File: config.mk
export PLATFORM = ihp-sg13g2
export DESIGN_NAME = fp16_accumulator
export DESIGN_NICKNAME = d
export VERILOG_FILES = /design/src/rtl/fp16_pkg.sv /design/src/rtl/fpadder.sv /design/src/rtl/fp16_accumulator.sv
export SDC_FILE = /design/constraint.sdc
export NUM_CORES = 1
export LEC_CHECK = 0
export ABC_AREA = 1
export BUFFER_PORTS_ARGS = -buffer_cell sg13g2_buf_2
export CAP_MARGIN = 20
export CORE_MARGIN = 20
export CORE_UTILIZATION = 69
export DETAILED_ROUTE_END_ITERATION = 8
export PLACE_DENSITY_LB_ADDON = 0.05
export SLEW_MARGIN = 20
export SYNTH_ARGS = -nofsm -noshare
export SYNTH_HDL_FRONTEND = slang
export SYNTH_SLANG_ARGS = --single-unit
File: constraint.sdc
create_clock -name clk -period 17.1 [get_ports clk]
set_input_delay 1.71 -clock clk [delete_from_list [all_inputs] [get_ports clk]]
set_output_delay 1.71 -clock clk [all_outputs]
set_load 0.05 [all_outputs]
File: src/rtl/fp16_pkg.sv
// Shared FP16 constants, sign helper and accumulator state type.
package fp16_pkg;
  localparam int FP16_W = 16;
  localparam int EXP_W  = 5;
  localparam int MAN_W  = 10;

  localparam logic [FP16_W-1:0] FP16_ZERO    = 16'h0000;
  localparam logic [FP16_W-1:0] FP16_QNAN    = 16'h7E00;
  localparam logic [EXP_W-1:0]  EXP_ALL_ONES = 5'h1F;

  typedef enum logic {
    ACCUM = 1'b0,
    DONE  = 1'b1
  } acc_state_t;

  function automatic logic [FP16_W-1:0] sign_flip(
    input logic [FP16_W-1:0] x,
    input logic              flip
  );
    return {x[FP16_W-1] ^ flip, x[FP16_W-2:0]};
  endfunction
endpackage

File: src/rtl/fpadder.sv
// Combinational binary16 adder/subtractor, round-to-nearest-even.
// Handles subnormals; Inf passes through, invalid ops give a quiet NaN.
module fpadder
  import fp16_pkg::*;
(
  input  logic [FP16_W-1:0] a,
  input  logic [FP16_W-1:0] b,
  input  logic              sub,
  output logic [FP16_W-1:0] s
);
  logic              sa, sb, sx, sy, swap;
  logic              a_nan, b_nan, a_inf, b_inf;
  logic [EXP_W-1:0]  ea, eb, ex, ey, d, lz, ls, ef;
  logic [MAN_W:0]    fa, fb, fx, fy;
  logic [26:0]       sh;
  logic [14:0]       mx, my, r, rnd;
  logic [13:0]       n;
  logic [EXP_W:0]    en;
  logic              up, zs;

  always_comb begin
    sa    = a[15];
    sb    = b[15] ^ sub;
    a_inf = (a[14:10] == EXP_ALL_ONES) && (a[9:0] == '0);
    b_inf = (b[14:10] == EXP_ALL_ONES) && (b[9:0] == '0);
    a_nan = (a[14:10] == EXP_ALL_ONES) && (a[9:0] != '0);
    b_nan = (b[14:10] == EXP_ALL_ONES) && (b[9:0] != '0);
    ea    = (a[14:10] == '0) ? 5'd1 : a[14:10];
    eb    = (b[14:10] == '0) ? 5'd1 : b[14:10];
    fa    = {|a[14:10], a[9:0]};
    fb    = {|b[14:10], b[9:0]};
    swap  = b[14:0] > a[14:0];
    sx    = swap ? sb : sa;
    sy    = swap ? sa : sb;
    ex    = swap ? eb : ea;
    ey    = swap ? ea : eb;
    fx    = swap ? fb : fa;
    fy    = swap ? fa : fb;
    d     = ex - ey;
    // guard, round and sticky bits sit below the aligned mantissa
    sh    = {fy, 16'b0} >> d;
    mx    = {1'b0, fx, 3'b000};
    my    = {1'b0, sh[26:14], sh[13] | (|sh[12:0])};
    r     = (sx == sy) ? mx + my : mx - my;
    lz    = 5'd14;
    for (int i = 0; i <= 13; i++) begin
      if (r[i]) lz = 5'(13 - i);
    end
    ls = (lz > ex - 5'd1) ? ex - 5'd1 : lz;
    if (r[14]) begin
      n  = {r[14:2], r[1] | r[0]};
      en = {1'b0, ex} + 6'd1;
    end else begin
      n  = r[13:0] << ls;
      en = {1'b0, ex} - {1'b0, ls};
    end
    up  = n[2] & (n[1] | n[0] | n[3]);
    ef  = n[13] ? en[4:0] : 5'd0;
    rnd = {ef, n[12:3]} + {14'b0, up};
    zs  = (sx == sy) ? sx : 1'b0;
    if (a_nan || b_nan || (a_inf && b_inf && (sa != sb))) s = FP16_QNAN;
    else if (a_inf)                                    s = a;
    else if (b_inf)                                    s = {sb, 15'h7C00};
    else if (en >= 6'd31)                              s = {sx, 15'h7C00};
    else if (r == '0)                                  s = {zs, 15'h0000};
    else                                               s = {sx, rnd};
  end
endmodule

File: src/rtl/fp16_accumulator.sv
// Streaming FP16 accumulator: folds a valid/ready operand stream into
// one running sum and hands out sum, count and overflow flag.
module fp16_accumulator
  import fp16_pkg::*;
#(
  parameter int CNT_W = 8
)(
  input  logic              clk,
  input  logic              rst,
  input  logic              in_valid,
  output logic              in_ready,
  input  logic [FP16_W-1:0] in_data,
  input  logic              in_sub,
  input  logic              in_last,
  output logic              out_valid,
  input  logic              out_ready,
  output logic [FP16_W-1:0] out_sum,
  output logic [CNT_W-1:0]  out_count,
  output logic              out_inf
);
  acc_state_t        state_q;
  logic [FP16_W-1:0] acc_q, acc_d, sum_w;
  logic [CNT_W-1:0]  count_q, count_d;
  logic              inf_q, first_q;

  fpadder u_add (
    .a   (acc_q),
    .b   (in_data),
    .sub (in_sub),
    .s   (sum_w)
  );

  // first operand bypasses the adder so no -0 or 0+x artefacts appear
  assign acc_d   = first_q ? sign_flip(in_data, in_sub) : sum_w;
  assign count_d = (count_q == '1) ? count_q : count_q + CNT_W'(1);

  always_ff @(posedge clk) begin
    if (rst) begin
      state_q <= ACCUM;
      acc_q   <= FP16_ZERO;
      count_q <= '0;
      inf_q   <= 1'b0;
      first_q <= 1'b1;
    end else begin
      unique case (state_q)
        ACCUM: if (in_valid) begin
          acc_q   <= acc_d;
          count_q <= count_d;
          inf_q   <= inf_q | (acc_d[14:10] == EXP_ALL_ONES);
          first_q <= 1'b0;
          if (in_last) state_q <= DONE;
        end
        DONE: if (out_ready) begin
          state_q <= ACCUM;
          acc_q   <= FP16_ZERO;
          count_q <= '0;
          inf_q   <= 1'b0;
          first_q <= 1'b1;
        end
      endcase
    end
  end

  assign in_ready  = (state_q == ACCUM);
  assign out_valid = (state_q == DONE);
  assign out_sum   = acc_q;
  assign out_count = count_q;
  assign out_inf   = inf_q;
endmodule
Word level (Yosys, flattened, before mapping)

Cells that the tools add are included.

Bits in registers: 27
Input bits: 22
Logic and storage cells: 109

Add/subtract/negate cells: 8
$lt $le $gt $ge: 3
Equality and inequality tests: 10
Shifts and indexed selects: 2
Multiplexer cells: 51
Bitwise logic cells: 8
Reductions and logical operators: 21

Operator list:

| operator           | number |
|---|---|
| $mux 16            | 8 |
| $mux 4             | 8 |
| $pmux 16 s2        | 1 |
| $mux 5             | 6 |
| $shr 27x5->27      | 1 |
| $mux 8             | 3 |
| $mux 11            | 2 |
| $logic_not 10->1   | 2 |
| $reduce_bool 10->1 | 2 |
| $pmux 8 s2         | 1 |
| $add 14x14->15     | 1 |
| $add 15x1->15      | 1 |
| $eq 5x5->1 const B | 3 |
| $gt 15x15->1       | 1 |
| $logic_not 15->1   | 1 |
| $mux 15            | 1 |
| $sub 14x14->15     | 1 |
| $mux 14            | 1 |
| $shl 14x5->14      | 1 |
| $reduce_or 13->1   | 1 |
| $mux 3             | 4 |
| $logic_not 5->1    | 2 |
| $mux 1             | 10 |
| $reduce_or 5->1    | 2 |
| other kinds (23)   | 39 |

Longest topological paths before layout

Gate-level depths: netlist (run 1).

Depth in word-level cells: 41
Gate-level depth with buffers: 82
Gate-level depth less buffers: 78

Cells and area by module

Synthesis (run 1) repeated with hierarchy kept, for this count alone.

Cell total of the unflattened synthesis: 1045
Area total of the unflattened synthesis: 9915.1 µm²

By module, submodules not included:

| module           | instances | cells an instance | area an instance (µm²) | sequential area each (µm²) |
|---|---|---|---|---|
| fpadder          | 1         | 854               | 7213.6                 | 0.0 |
| fp16_accumulator | 1         | 191               | 2701.5                 | 1322.7 |

Least setup slack after synthesis (run 1)

No wires, ideal clock.

Kind: input to register
Start: input port in_data[2]
End: register inf_q (netlist: out_inf)
Library setup time: 0.118 ns
Data arrival time: 6.628 ns
Slack: 10.354 ns
Stages on the path: 66
Path buffers: 6
Cell sequence: inv_2 > a22oi_1 > nand2_2 > nand2_2 > nand2_2 > nand2_2 > nand2_2 > nand2_2 > nand2_2 > nand2_2 > nand2_2 > nand2_2 > nand2_2 > nand2_2 > nand2_2 > buf_8 > o21ai_1 > nand2_2 > [... 30 more ...] > nand2_2 > nand3_1 > nand2_2 > nand2_2 > nor2_2 > nand3_1 > nor3_2 > nand3_1 > buf_4 > nor2_2 > nand3_1 > nor2b_2 > nand4_1 > nand2b_2 > nor2_2 > nor2_2 > nand2_2 > nand2_2

Cells in the longest elaborated chain, start to end: 40
Elaborated cells between the ends (all ways): 63
Classes of those cells: add/sub (7); order compare (3); eq/ne (2); shift (2); mux (33); bitwise (6); reduce/logical (10)

RTL lines:

| element                                                 | RTL line                     | text |
|---|---|---|
| start, declared                                         | fp16_accumulator.sv:12       | `input logic [FP16_W-1:0] in_data,` |
| $gt 15x15->1                                            | fpadder.sv:32                | `swap = b[14:0] > a[14:0];` |
| $mux 5 (on tied branches)                               | fpadder.sv:35, fpadder.sv:36 |  |
| $sub 5x5->5                                             | fpadder.sv:39                | `d = ex - ey;` |
| $shr 27x5->27                                           | fpadder.sv:41                | `sh = {fy, 16'b0} >> d;` |
| $reduce_or 13->1                                        | fpadder.sv:43                | `my = {1'b0, sh[26:14], sh[13] \| (\|sh[12:0])};` |
| $or 1x1->1                                              | fpadder.sv:43                |  |
| $sub 14x14->15 / $add 14x14->15 (equally long branches) | fpadder.sv:44                | `r = (sx == sy) ? mx + my : mx - my;` |
| $mux 15                                                 | fpadder.sv:44                |  |
| [... 24 more ...]                                       | n/a                          |  |
| $mux 16                                                 | fpadder.sv:63                | `else if (b_inf) s = {sb, 15'h7C00};` |
| $mux 16                                                 | fpadder.sv:62                | `else if (a_inf) s = a;` |
| $mux 16 (*)                                             | fpadder.sv:61                | `if (a_nan \|\| b_nan \|\| (a_inf && b_inf && (sa != sb))) s = FP16_QNAN;` |
| $mux 16 (*)                                             | fp16_accumulator.sv:34       | `assign acc_d = first_q ? sign_flip(in_data, in_sub) : sum_w;` |
| $eq 5x5->1 (*)                                          | fp16_accumulator.sv:49       | `inf_q <= inf_q \| (acc_d[14:10] == EXP_ALL_ONES);` |
| $or 1x1->1 (*)                                          | fp16_accumulator.sv:49       |  |
| $mux 1 (*)                                              | fp16_accumulator.sv:46       | `ACCUM: if (in_valid) begin` |
| $pmux 1 s2 (*)                                          | fp16_accumulator.sv:45       | `unique case (state_q)` |
| end signal, assigned                                    | fp16_accumulator.sv:49       |  |
| end, declared                                           | fp16_accumulator.sv:24       | `logic inf_q, first_q;` |

Mark *: on every way between the ends. The rest lies on a longest branch, timed or not. The select of a mux whose other input is x is not followed.
A chain may end at the register's enable or synchronous reset.

Worst setup path after layout (run 1)

Start: input port in_data[1]
End: register inf_q (netlist: out_inf)

The elaborated chain is that of the path after synthesis.

==> impl_metrics.py, run 1 <==
metrics = {
    "run_status": {
        "status": "complete, no violations",
    },
    "grt": {
        "antenna_found_initial": 0,
        "grt_max_degree": 9,
        "grt_pass1_wl_um": 35900,
        "overflow": 0,
        "grt_util_all_layers_pct": 11.4,
        "grt_pass1_vias": 6203,
    },
    "die": {
        "core_area_um2": 14100,
        "ios": 49,
        "die_y_um": 161,
        "row_count": 31,
        "die_w_um": 161,
        "initial_core_util_pct": 71.4,
        "die_area_um2": 25800,
        "taps": 0,
    },
    "critical_path": {
        "crit_path_start_kind": "input port",
        "critical_path.endpoint_type": "flop",
        "critPathMaxStageDelay_ns": 0.25,
        "worst_path_max_delay_cell": "o21ai_1",
        "crit_fanout": 8,
        "cp.required_ns": 17.18,
        "crit_path_frequent_cell": "nand2_2",
        "path_class": "in2reg",
        "crit_arrival_ns": 8.50,
    },
    "clock_tree": {
        "clk_pin_slew_worst_paths_ns": 0.05,
        "cts_hold_buffers": 0,
        "clk_latency_ns": 0.19,
        "cts_tree": "built",
        "cts_setup_buffers": 0,
        "cts-root-buf": "buf_4",
        "cts_buffers": 5,
        "cts_buffer_depth": 2,
        "cts_num_sinks": 27,
        "cts-resized-gates": 0,
        "cts_max_level": 2,
    },
    "logic_synthesis": {
        "synthCells": 1034,
        "synth-main-ff-cell": "dfrbpq_1",
        "yosysWarnings": 1,
        "ys_seq_area_share_pct": 13.2,
        "ys_types": 37,
        "synth_area_um2": 10000,
        "avgSynthCellArea_um2": 9.71,
        "synth.ff_latch_count": 27,
    },
    "route": {
        "drc": 0,
        "avgViaCountPerCell": 6.04,
        "wirelength_um": 21800,
        "routedWlPerCell_um": 19.6,
        "dr.pass1.iters": 5,
        "num_vias": 6722,
        "antenna_left": 0,
        "drt_iter0_markers": 511,
    },
    "placed_design": {
        "dp_hpwl_um": 18800,
        "io_buffers": 48,
        "gp_congestion": 0.557,
    },
    "layout": {
        "insertedDiodeCount": 0,
        "drive_above_1_share_pct": 14.3,
        "area_growth_pct": 4.12,
        "num-nets-final": 1135,
    },
    "min_path": {
        "min_path_type": "reg2reg",
    },
    "sta": {
        "clock_skew_ns": 0.00473,
        "setup_violations": 0,
        "period_share_pct": 49.3,
        "grt_setup_unrepaired": "no",
        "period_needed_ns": 8.43,
        "slew_viol_final": 0,
        "slew-limit-headroom_pct": 85.8,
        "setup-tns-final_ns": 0,
        "max_freq_ghz": 0.119,
        "worst_pin_slew_ns": 0.357,
        "drv_fanout": 0,
        "hold_violations": 0,
    },
    "flow_run": {
        "drv_cap": 0,
    },
}
sequential cells by signal (all words and copies together) (netlist names):
register / cells
out_sum: 16
out_inf: 1
out_valid: 1
out_count: 8
first_q: 1
critical path, delay by kind of cell:
family / cells / cell delay, ns
buf+inv: 10 / 1.42
compound gates: 6 / 0.86
simple gates: 57 / 4.53
routing by layer:
| metal | track usage (%) | vias to the layer above | wire length, um | share of wire, % |
|---|---|---|---|---|
| Metal5 | 0 | - | 12 | 0.055 |
| Metal4 | 0.369 | 5 | 1630 | 7.5 |
| Metal3 | 17.4 | 295 | 9410 | 43 |
| Metal2 | 29.5 | 2964 | 10700 | 49 |
| Metal1 | - | 3458 | - | - |
cell usage in the layout (no fill, tap or decap), drive strengths merged:
cell | netlist | layout
nand2 | 309 | 309
inv | 129 | 130
nor2 | 129 | 129
nand3 | 113 | 113
buf | 39 | 90
o21ai | 79 | 79
a21oi | 60 | 60
dfrbpq | 27 | 27
tiehi | 1 | 27
nand2b | 25 | 25
nor3 | 21 | 21
nor2b | 21 | 21
xnor2 | 17 | 17
nand4 | 13 | 13
a22oi | 10 | 10
xor2 | 8 | 8
a21o | 8 | 8
nand3b | 7 | 7
nor4 | 7 | 7
and2 | 4 | 4
or2 | 4 | 4
and3 | 2 | 2
a221oi | 1 | 1
area by class of cell:
class | count | area [um2]
fill | 820 | 3610
clock buffer | 5 | 72.6
inverter | 129 | 733
sequential | 27 | 1320
clock inverter | 1 | 5.44
timing repair buffer | 85 | 704
multi-input combinational | 838 | 7420
tie | 27 | 196
metrics by stage:
step,area (um2),std cells,hold WS [ns],setup slack (ns),util [%]
6_report,10500,1112,0.303,8.67,74.3
5_1_grt,10500,1112,0.328,7.93,74.3
4_1_cts,10500,1112,0.307,8.84,74.3
3_5_place_dp,10400,1106,0.293,8.66,73.8
3_3_place_gp,10400,1106,0.291,8.72,73.8
2_1_floorplan,10200,1060,0.394,10.35,-
cells by family (layout without fill, tap and decap cells):
group | count (synthesis) | after routing | share of synthesized area (%)
XOR/XNOR | 25 | 25 | 3.62
buffers and inverters | 168 | 220 | 12.9
AO/OA/AOI/OAI | 158 | 158 | 15.0
other | 1 | 27 | 0.0723
AND/OR/NAND/NOR | 655 | 655 | 55.3
flip-flops | 27 | 27 | 13.2
synth_stat cells, drive strengths merged (8+ instances only):
library cell,n,area (um2)
nor2b,21,201
nor2,129,1020
inv,129,733
dfrbpq,27,1320
nand4,13,142
nand2b,25,238
a22oi,10,108
nand3,113,1030
nand2,309,2450
o21ai,79,717
xor2,8,116
xnor2,17,247
buf,39,557
a21o,8,102
a21oi,60,561
nor3,21,205
path summary, 6_finish.rpt:
| check | from | to | slack, ns | depth (start not counted) |
|---|---|---|---|---|
| setup / recovery | in_data[1] | out_inf | 8.67 | 73 |
| setup reg to reg | out_sum[2] | out_inf | 10.02 | 71 |
| hold / removal | out_count[2] | out_count[2] | 0.30 | 2 |
| hold reg to reg | out_count[2] | out_count[2] | 0.30 | 2 |
Power of run 1 is not shown: default switching activity piles up to over one toggle a cycle in this logic, so the estimate is an artifact.
==> inputs of run 2 (changes only) <==
Settings changed: CORE_UTILIZATION 69 to 64.
Clock period 17.1 ns to 8.3 ns, I/O delays scaled along.
==> run 2 against run 1 <==
Against the previous run: register-to-register slack got worse by 8.5 ns; first-iteration DRC count fell by 5.5%; sequential cell count did not move; setup slack got worse by 7.7 ns; clock skew fell by 0.0019 ns; critical path depth fell by 11; die area rose by 5.8%; via count fell by 0.52%; core utilization fell by 5.1 points; critical path type unchanged; highest routed layer unchanged; final area did not move; wire length rose by 2.5%.
==> impl_metrics.py, run 2 (synthesis gave the netlist of run 1 again) <==
metrics = {
    "run_status": {
        "status": "complete, no violations",
    },
    "route": {
        "dr.pass1.iters": 5,
        "drt_iter0_markers": 483,
        "routedWlPerCell_um": 20.1,
        "avgViaCountPerCell": 6.01,
        "wirelength_um": 22300,
        "antenna_left": 0,
        "num_vias": 6687,
        "drc": 0,
    },
    "placed_design": {
        "dp_hpwl_um": 19400,
        "gp_congestion": 0.555,
        "io_buffers": 48,
    },
    "layout": {
        "largest_reg_flops": 16,
        "insertedDiodeCount": 0,
        "final_cell_mix": "nand2_1, inv_1, nand3_1",
        "final-seq-area_um2": 1320,
        "drive_above_1_share_pct": 14.3,
        "layout_commonest_cell": "nand2_1",
        "multi_input_area_um2": 7420,
        "num-nets-final": 1135,
        "fillers": 943,
        "area_growth_pct": 4.12,
    },
    "sta": {
        "slew_viol_final": 0,
        "slew-limit-headroom_pct": 85.2,
        "hold_violations": 0,
        "period_needed_ns": 7.28,
        "setup-tns-final_ns": 0,
        "period_share_pct": 87.7,
        "setup_violations": 0,
        "max_freq_ghz": 0.137,
        "worst_pin_slew_ns": 0.370,
        "grt_setup_unrepaired": "no",
        "drv_fanout": 0,
        "clock_skew_ns": 0.00280,
    },
    "critical_path": {
        "crit_path_frequent_cell": "nand2_2",
        "r2r-start": "out_sum[8]",
        "r2r_end": "out_inf",
        "crit_arrival_ns": 7.35,
        "critical_path.endpoint_type": "flop",
        "path_class": "in2reg",
        "crit_fanout": 8,
        "crit_path_start_kind": "input port",
        "cp.required_ns": 8.38,
        "critPathMaxStageDelay_ns": 0.34,
        "reg2reg_depth": 61,
        "r2r_slack_ns": 1.48,
        "worst_path_max_delay_cell": "o21ai_1",
    },
    "clock_tree": {
        "cts-root-buf": "buf_4",
        "cts_max_level": 2,
        "clk_latency_ns": 0.19,
        "cts_tree": "built",
        "cts_num_sinks": 27,
        "cts-resized-gates": 0,
        "cts_buffer_depth": 2,
        "cts_buffers": 5,
        "clk_pin_slew_worst_paths_ns": 0.05,
        "cts_setup_buffers": 0,
        "cts_hold_buffers": 0,
    },
    "min_path": {
        "min_to": "out_count[7]",
        "min_from": "out_count[7]",
        "hold_depth": 2,
        "min_path_type": "reg2reg",
    },
    "die": {
        "die_area_um2": 27300,
        "taps": 0,
        "row_count": 32,
        "die_y_um": 165,
        "die_w_um": 165,
        "initial_core_util_pct": 66.5,
        "ios": 49,
        "core_area_um2": 15100,
    },
    "grt": {
        "grt_pass1_vias": 6232,
        "grt_util_all_layers_pct": 11.1,
        "grt_max_degree": 9,
        "overflow": 0,
        "antenna_found_initial": 0,
        "grt_pass1_wl_um": 36100,
    },
    "flow_run": {
        "drv_cap": 0,
    },
}
run 2: cell counts in the layout (fill, tap and decap cells not counted):
Identical to the previous run, type by type.
run 2: worst max path at each step:
stage                           from          end  slack (ns)
after CTS                 in_data[3]  out_sum[14]        1.13
after detailed placement  in_data[3]      out_inf        0.95
after floorplan           in_data[2]      out_inf        2.43
final                     in_data[5]      out_inf        1.02
after global routing      in_data[3]      out_inf        0.25
after global placement    in_data[3]      out_inf        1.01
run 2: per-layer routing:
layer	vias up	track usage [%]	share of wire [%]	routed length [um]
Metal1	3460	-	-	-
Metal2	2980	28.1	50	11200
Metal3	242	17.3	44	9900
Metal4	5	0.252	5.3	1190
Metal5	-	0	0.063	14
run 2: metrics by stage:
step / worst slack [ns] / util [%] / instances / hold slack (ns) / area, um2
floorplan: 2.43 / - / 1060 / 0.394 / 10200
global placement: 1.01 / 68.7 / 1106 / 0.290 / 10400
detailed placement: 0.946 / 68.7 / 1106 / 0.306 / 10400
CTS: 1.13 / 69.2 / 1112 / 0.319 / 10500
global route: 0.247 / 69.2 / 1112 / 0.333 / 10500
finish: 1.02 / 69.2 / 1112 / 0.313 / 10500
run 2: worst max-delay path, delay by kind of cell:
family | cells | cell delay [ns]
buffers and inverters | 7 | 1.10
and+or+nand+nor | 49 | 4.45
xor gates and xnor gates | 1 | 0.15
AOI/OAI and AO/OA | 5 | 0.82
run 2: layout make-up:
class	count	area share, %
Inverter	129	7.01
Tie cell	27	1.88
Sequential cell	27	12.7
Multi-Input combinational cell	838	71.0
Clock buffer	5	0.694
Timing Repair Buffer	85	6.74
Clock inverter	1	0.0521
Power of run 2 is left out for the same reason.
==> inputs of run 3 (changes only) <==
Settings changed: ABC_AREA 1 to unset, CORE_UTILIZATION 64 to 67, HOLD_SLACK_MARGIN set to 0.06.
==> run 3 against run 2 <==
Against the previous run: maximum frequency decreased by 5.9%; first-iteration DRC count increased to 2.7 times the previous value; final area increased by 58%; register-to-register slack got worse by 0.47 ns; synthesized area increased by 70%; highest routed layer unchanged; largest cell class unchanged; clock skew about the same; sequential cell count unchanged; synthesized cell count increased by 51%; hold slack got worse by 0.0089 ns; clock-buffer cell count unchanged.
==> impl_metrics.py, run 3 <==
metrics = {
    "logic_synthesis": {
        "ys_types": 39,
        "ys_seq_area_share_pct": 7.77,
        "synth-main-ff-cell": "dfrbpq_1",
        "synthCells": 1559,
        "synth_common_cells": "nand2_1, nor2_1, o21ai_1, buf_1, a21oi_1",
        "avgSynthCellArea_um2": 10.9,
        "synth.most_common_cell": "nand2_1",
        "synth.ff_latch_count": 27,
        "yosysTopAreaCell": "dfrbpq_1",
        "yosysWarnings": 1,
        "synth_area_um2": 17000,
        "yosysTopAreaCellShare_pct": 7.77,
        "yosys-top-cells-area": "dfrbpq_1, o21ai_1, nand2_1",
    },
    "sta": {
        "drv_fanout": 0,
        "clock_skew_ns": 0.00267,
        "slew_viol_final": 0,
        "worst_pin_slew_ns": 0.510,
        "setup-tns-final_ns": 0,
        "period_needed_ns": 7.73,
        "setup_violations": 0,
        "max_freq_ghz": 0.129,
        "slew-limit-headroom_pct": 79.6,
        "grt_setup_unrepaired": "no",
        "period_share_pct": 93.1,
        "hold_violations": 0,
        "hold_ws_ns": 0.305,
    },
    "layout": {
        "num-nets-final": 1571,
        "fin_util_pct": 66.9,
        "multi_input_area_um2": 13100,
        "final_cell_mix": "nand2_1, buf_1, nor2_1",
        "largest_reg_flops": 16,
        "fillers": 1409,
        "layout_commonest_cell": "nand2_1",
        "insertedDiodeCount": 0,
        "final-seq-area_um2": 1320,
        "drive_above_1_share_pct": 5.43,
        "area_growth_pct": -3.27,
    },
    "route": {
        "wl_metal2_um": 20300,
        "route.metal4.wl_um": 5870,
        "num_vias": 11951,
        "wl_metal3_um": 20500,
        "dr.pass1.iters": 5,
        "routedWlPerCell_um": 30.3,
        "wirelength_um": 46900,
        "drt_iter0_markers": 1320,
        "drc": 0,
        "antenna_left": 0,
        "avgViaCountPerCell": 7.72,
    },
    "critical_path": {
        "crit_path_start_kind": "input port",
        "worst_path_max_delay_cell": "o21ai_1",
        "r2r_end": "out_inf",
        "reg2reg_depth": 38,
        "cp.required_ns": 8.33,
        "crit_arrival_ns": 7.76,
        "critPathMaxStageDelay_ns": 0.38,
        "critical_path.endpoint_type": "flop",
        "critical_path.endpoint": "out_inf",
        "r2r_slack_ns": 1.01,
        "crit_fanout": 8,
        "path_class": "in2reg",
        "crit_start": "in_data[11]",
        "r2r-start": "out_sum[5]",
    },
    "grt": {
        "grt_max_degree": 9,
        "grt_pass1_wl_um": 72200,
        "grt_util_all_layers_pct": 15.3,
        "grt_pass1_vias": 10963,
        "antenna_found_initial": 0,
        "overflow": 0,
    },
    "die": {
        "ios": 49,
        "core_area_um2": 24600,
        "initial_core_util_pct": 69.1,
        "die_area_um2": 39800,
        "die_w_um": 199,
        "die_y_um": 199,
        "taps": 0,
        "row_count": 41,
    },
    "clock_tree": {
        "cts_hold_buffers": 0,
        "cts_setup_buffers": 0,
        "cts_buffers": 5,
        "cts_buffer_depth": 2,
        "cts_max_level": 2,
        "cts-root-buf": "buf_8",
        "clk_latency_ns": 0.14,
        "clk_pin_slew_worst_paths_ns": 0.03,
        "cts_tree": "built",
        "cts_num_sinks": 27,
        "cts-resized-gates": 0,
    },
    "power_and_ir_drop": {
        "powerDensity_nw_per_um2": 175,
        "total_power_w": 0.00287,
        "vdd_drop_max_mv": 5.25,
        "leakage_nw": 561,
    },
    "placed_design": {
        "dp_hpwl_um": 38600,
        "gp_congestion": 0.639,
        "io_buffers": 48,
    },
    "min_path": {
        "min_path_type": "reg2reg",
    },
    "run_status": {
        "status": "complete, no violations",
    },
    "flow_run": {
        "drv_cap": 0,
    },
}
## run 3: changes by cell type in the layout (fill, tap and decap cells not counted), moves of 50 or more
cell | before | now
a21oi_1 | 57 | 107
nand2_1 | 252 | 143
a221oi_1 | 1 | 59
inv_1 | 115 | 39
o21ai_1 | 79 | 133
nand2_2 | 57 | 1
buf_1 | 37 | 141
## run 3: stage by stage
| stage | setup slack [ns] | cells | cell area (um2) |
|---|---|---|---|
| after detailed placement | 0.414 | 1528 | 16200 |
| after CTS | 0.556 | 1534 | 16400 |
| after floorplan | 2.27 | 1585 | 17200 |
| after global routing | 0.0887 | 1548 | 16500 |
| final | 0.572 | 1548 | 16500 |
| after global placement | 0.583 | 1528 | 16200 |
## run 3: area by class of cell
class | count | share of cell area (%)
flip-flops and latches | 27 | 8.03
repair buffers | 191 | 8.97
clock inverters | 1 | 0.0331
tie cells | 27 | 1.19
multi-input cells | 1259 | 79.8
clock buffers | 5 | 0.716
inverters | 38 | 1.26
## run 3: cell families (layout without fill, tap and decap cells)
logic type | Yosys count | count (layout) | share of synthesized area (%)
buffers and inverters | 272 | 235 | 15.0
multiplexers | 55 | 55 | 6.80
AND/OR/NAND/NOR | 753 | 753 | 41.0
flip-flops | 27 | 27 | 7.77
AO/OA/AOI/OAI | 400 | 400 | 25.0
other | 1 | 27 | 0.0426
XOR/XNOR | 51 | 51 | 4.35
## run 3: worst min-delay path by stage
stage                      start           end  cells after the start
floorplan           out_count[7]  out_count[7]                      2
global placement    out_count[7]  out_count[7]                      2
detailed placement  out_count[7]  out_count[7]                      2
CTS                 out_count[7]  out_count[7]                      2
global route        out_count[7]  out_count[7]                      2
finish              out_count[7]  out_count[7]                      2
## run 3: layer usage
layer / vias up / part of all wire [%] / track usage [%]
Metal4: 42 / 13 / 1.82
Metal1: 5479 / - / -
Metal2: 5535 / 43 / 37.4
Metal3: 895 / 44 / 23.7
Metal5: - / 0.64 / 0.159
## run 3: worst max-delay path: cells and delay by family
kind | cells | cell delay [ns]
AO/OA/AOI/OAI | 13 | 2.75
XOR/XNOR | 1 | 0.25
buffers and inverters | 6 | 0.95
multiplexers | 1 | 0.29
AND/OR/NAND/NOR | 14 | 2.66
## run 3: power breakdown
| group | switching [W] | internal, W | total, W |
|---|---|---|---|
| sequential | 0.0000180 | 0.000200 | 0.000218 |
| clock | 0.0000323 | 0.0000449 | 0.0000776 |
| combinational | 0.00162 | 0.000956 | 0.00258 |
| total | 0.00167 | 0.00120 | 0.00287 |
(Power assumes the default switching activity.)
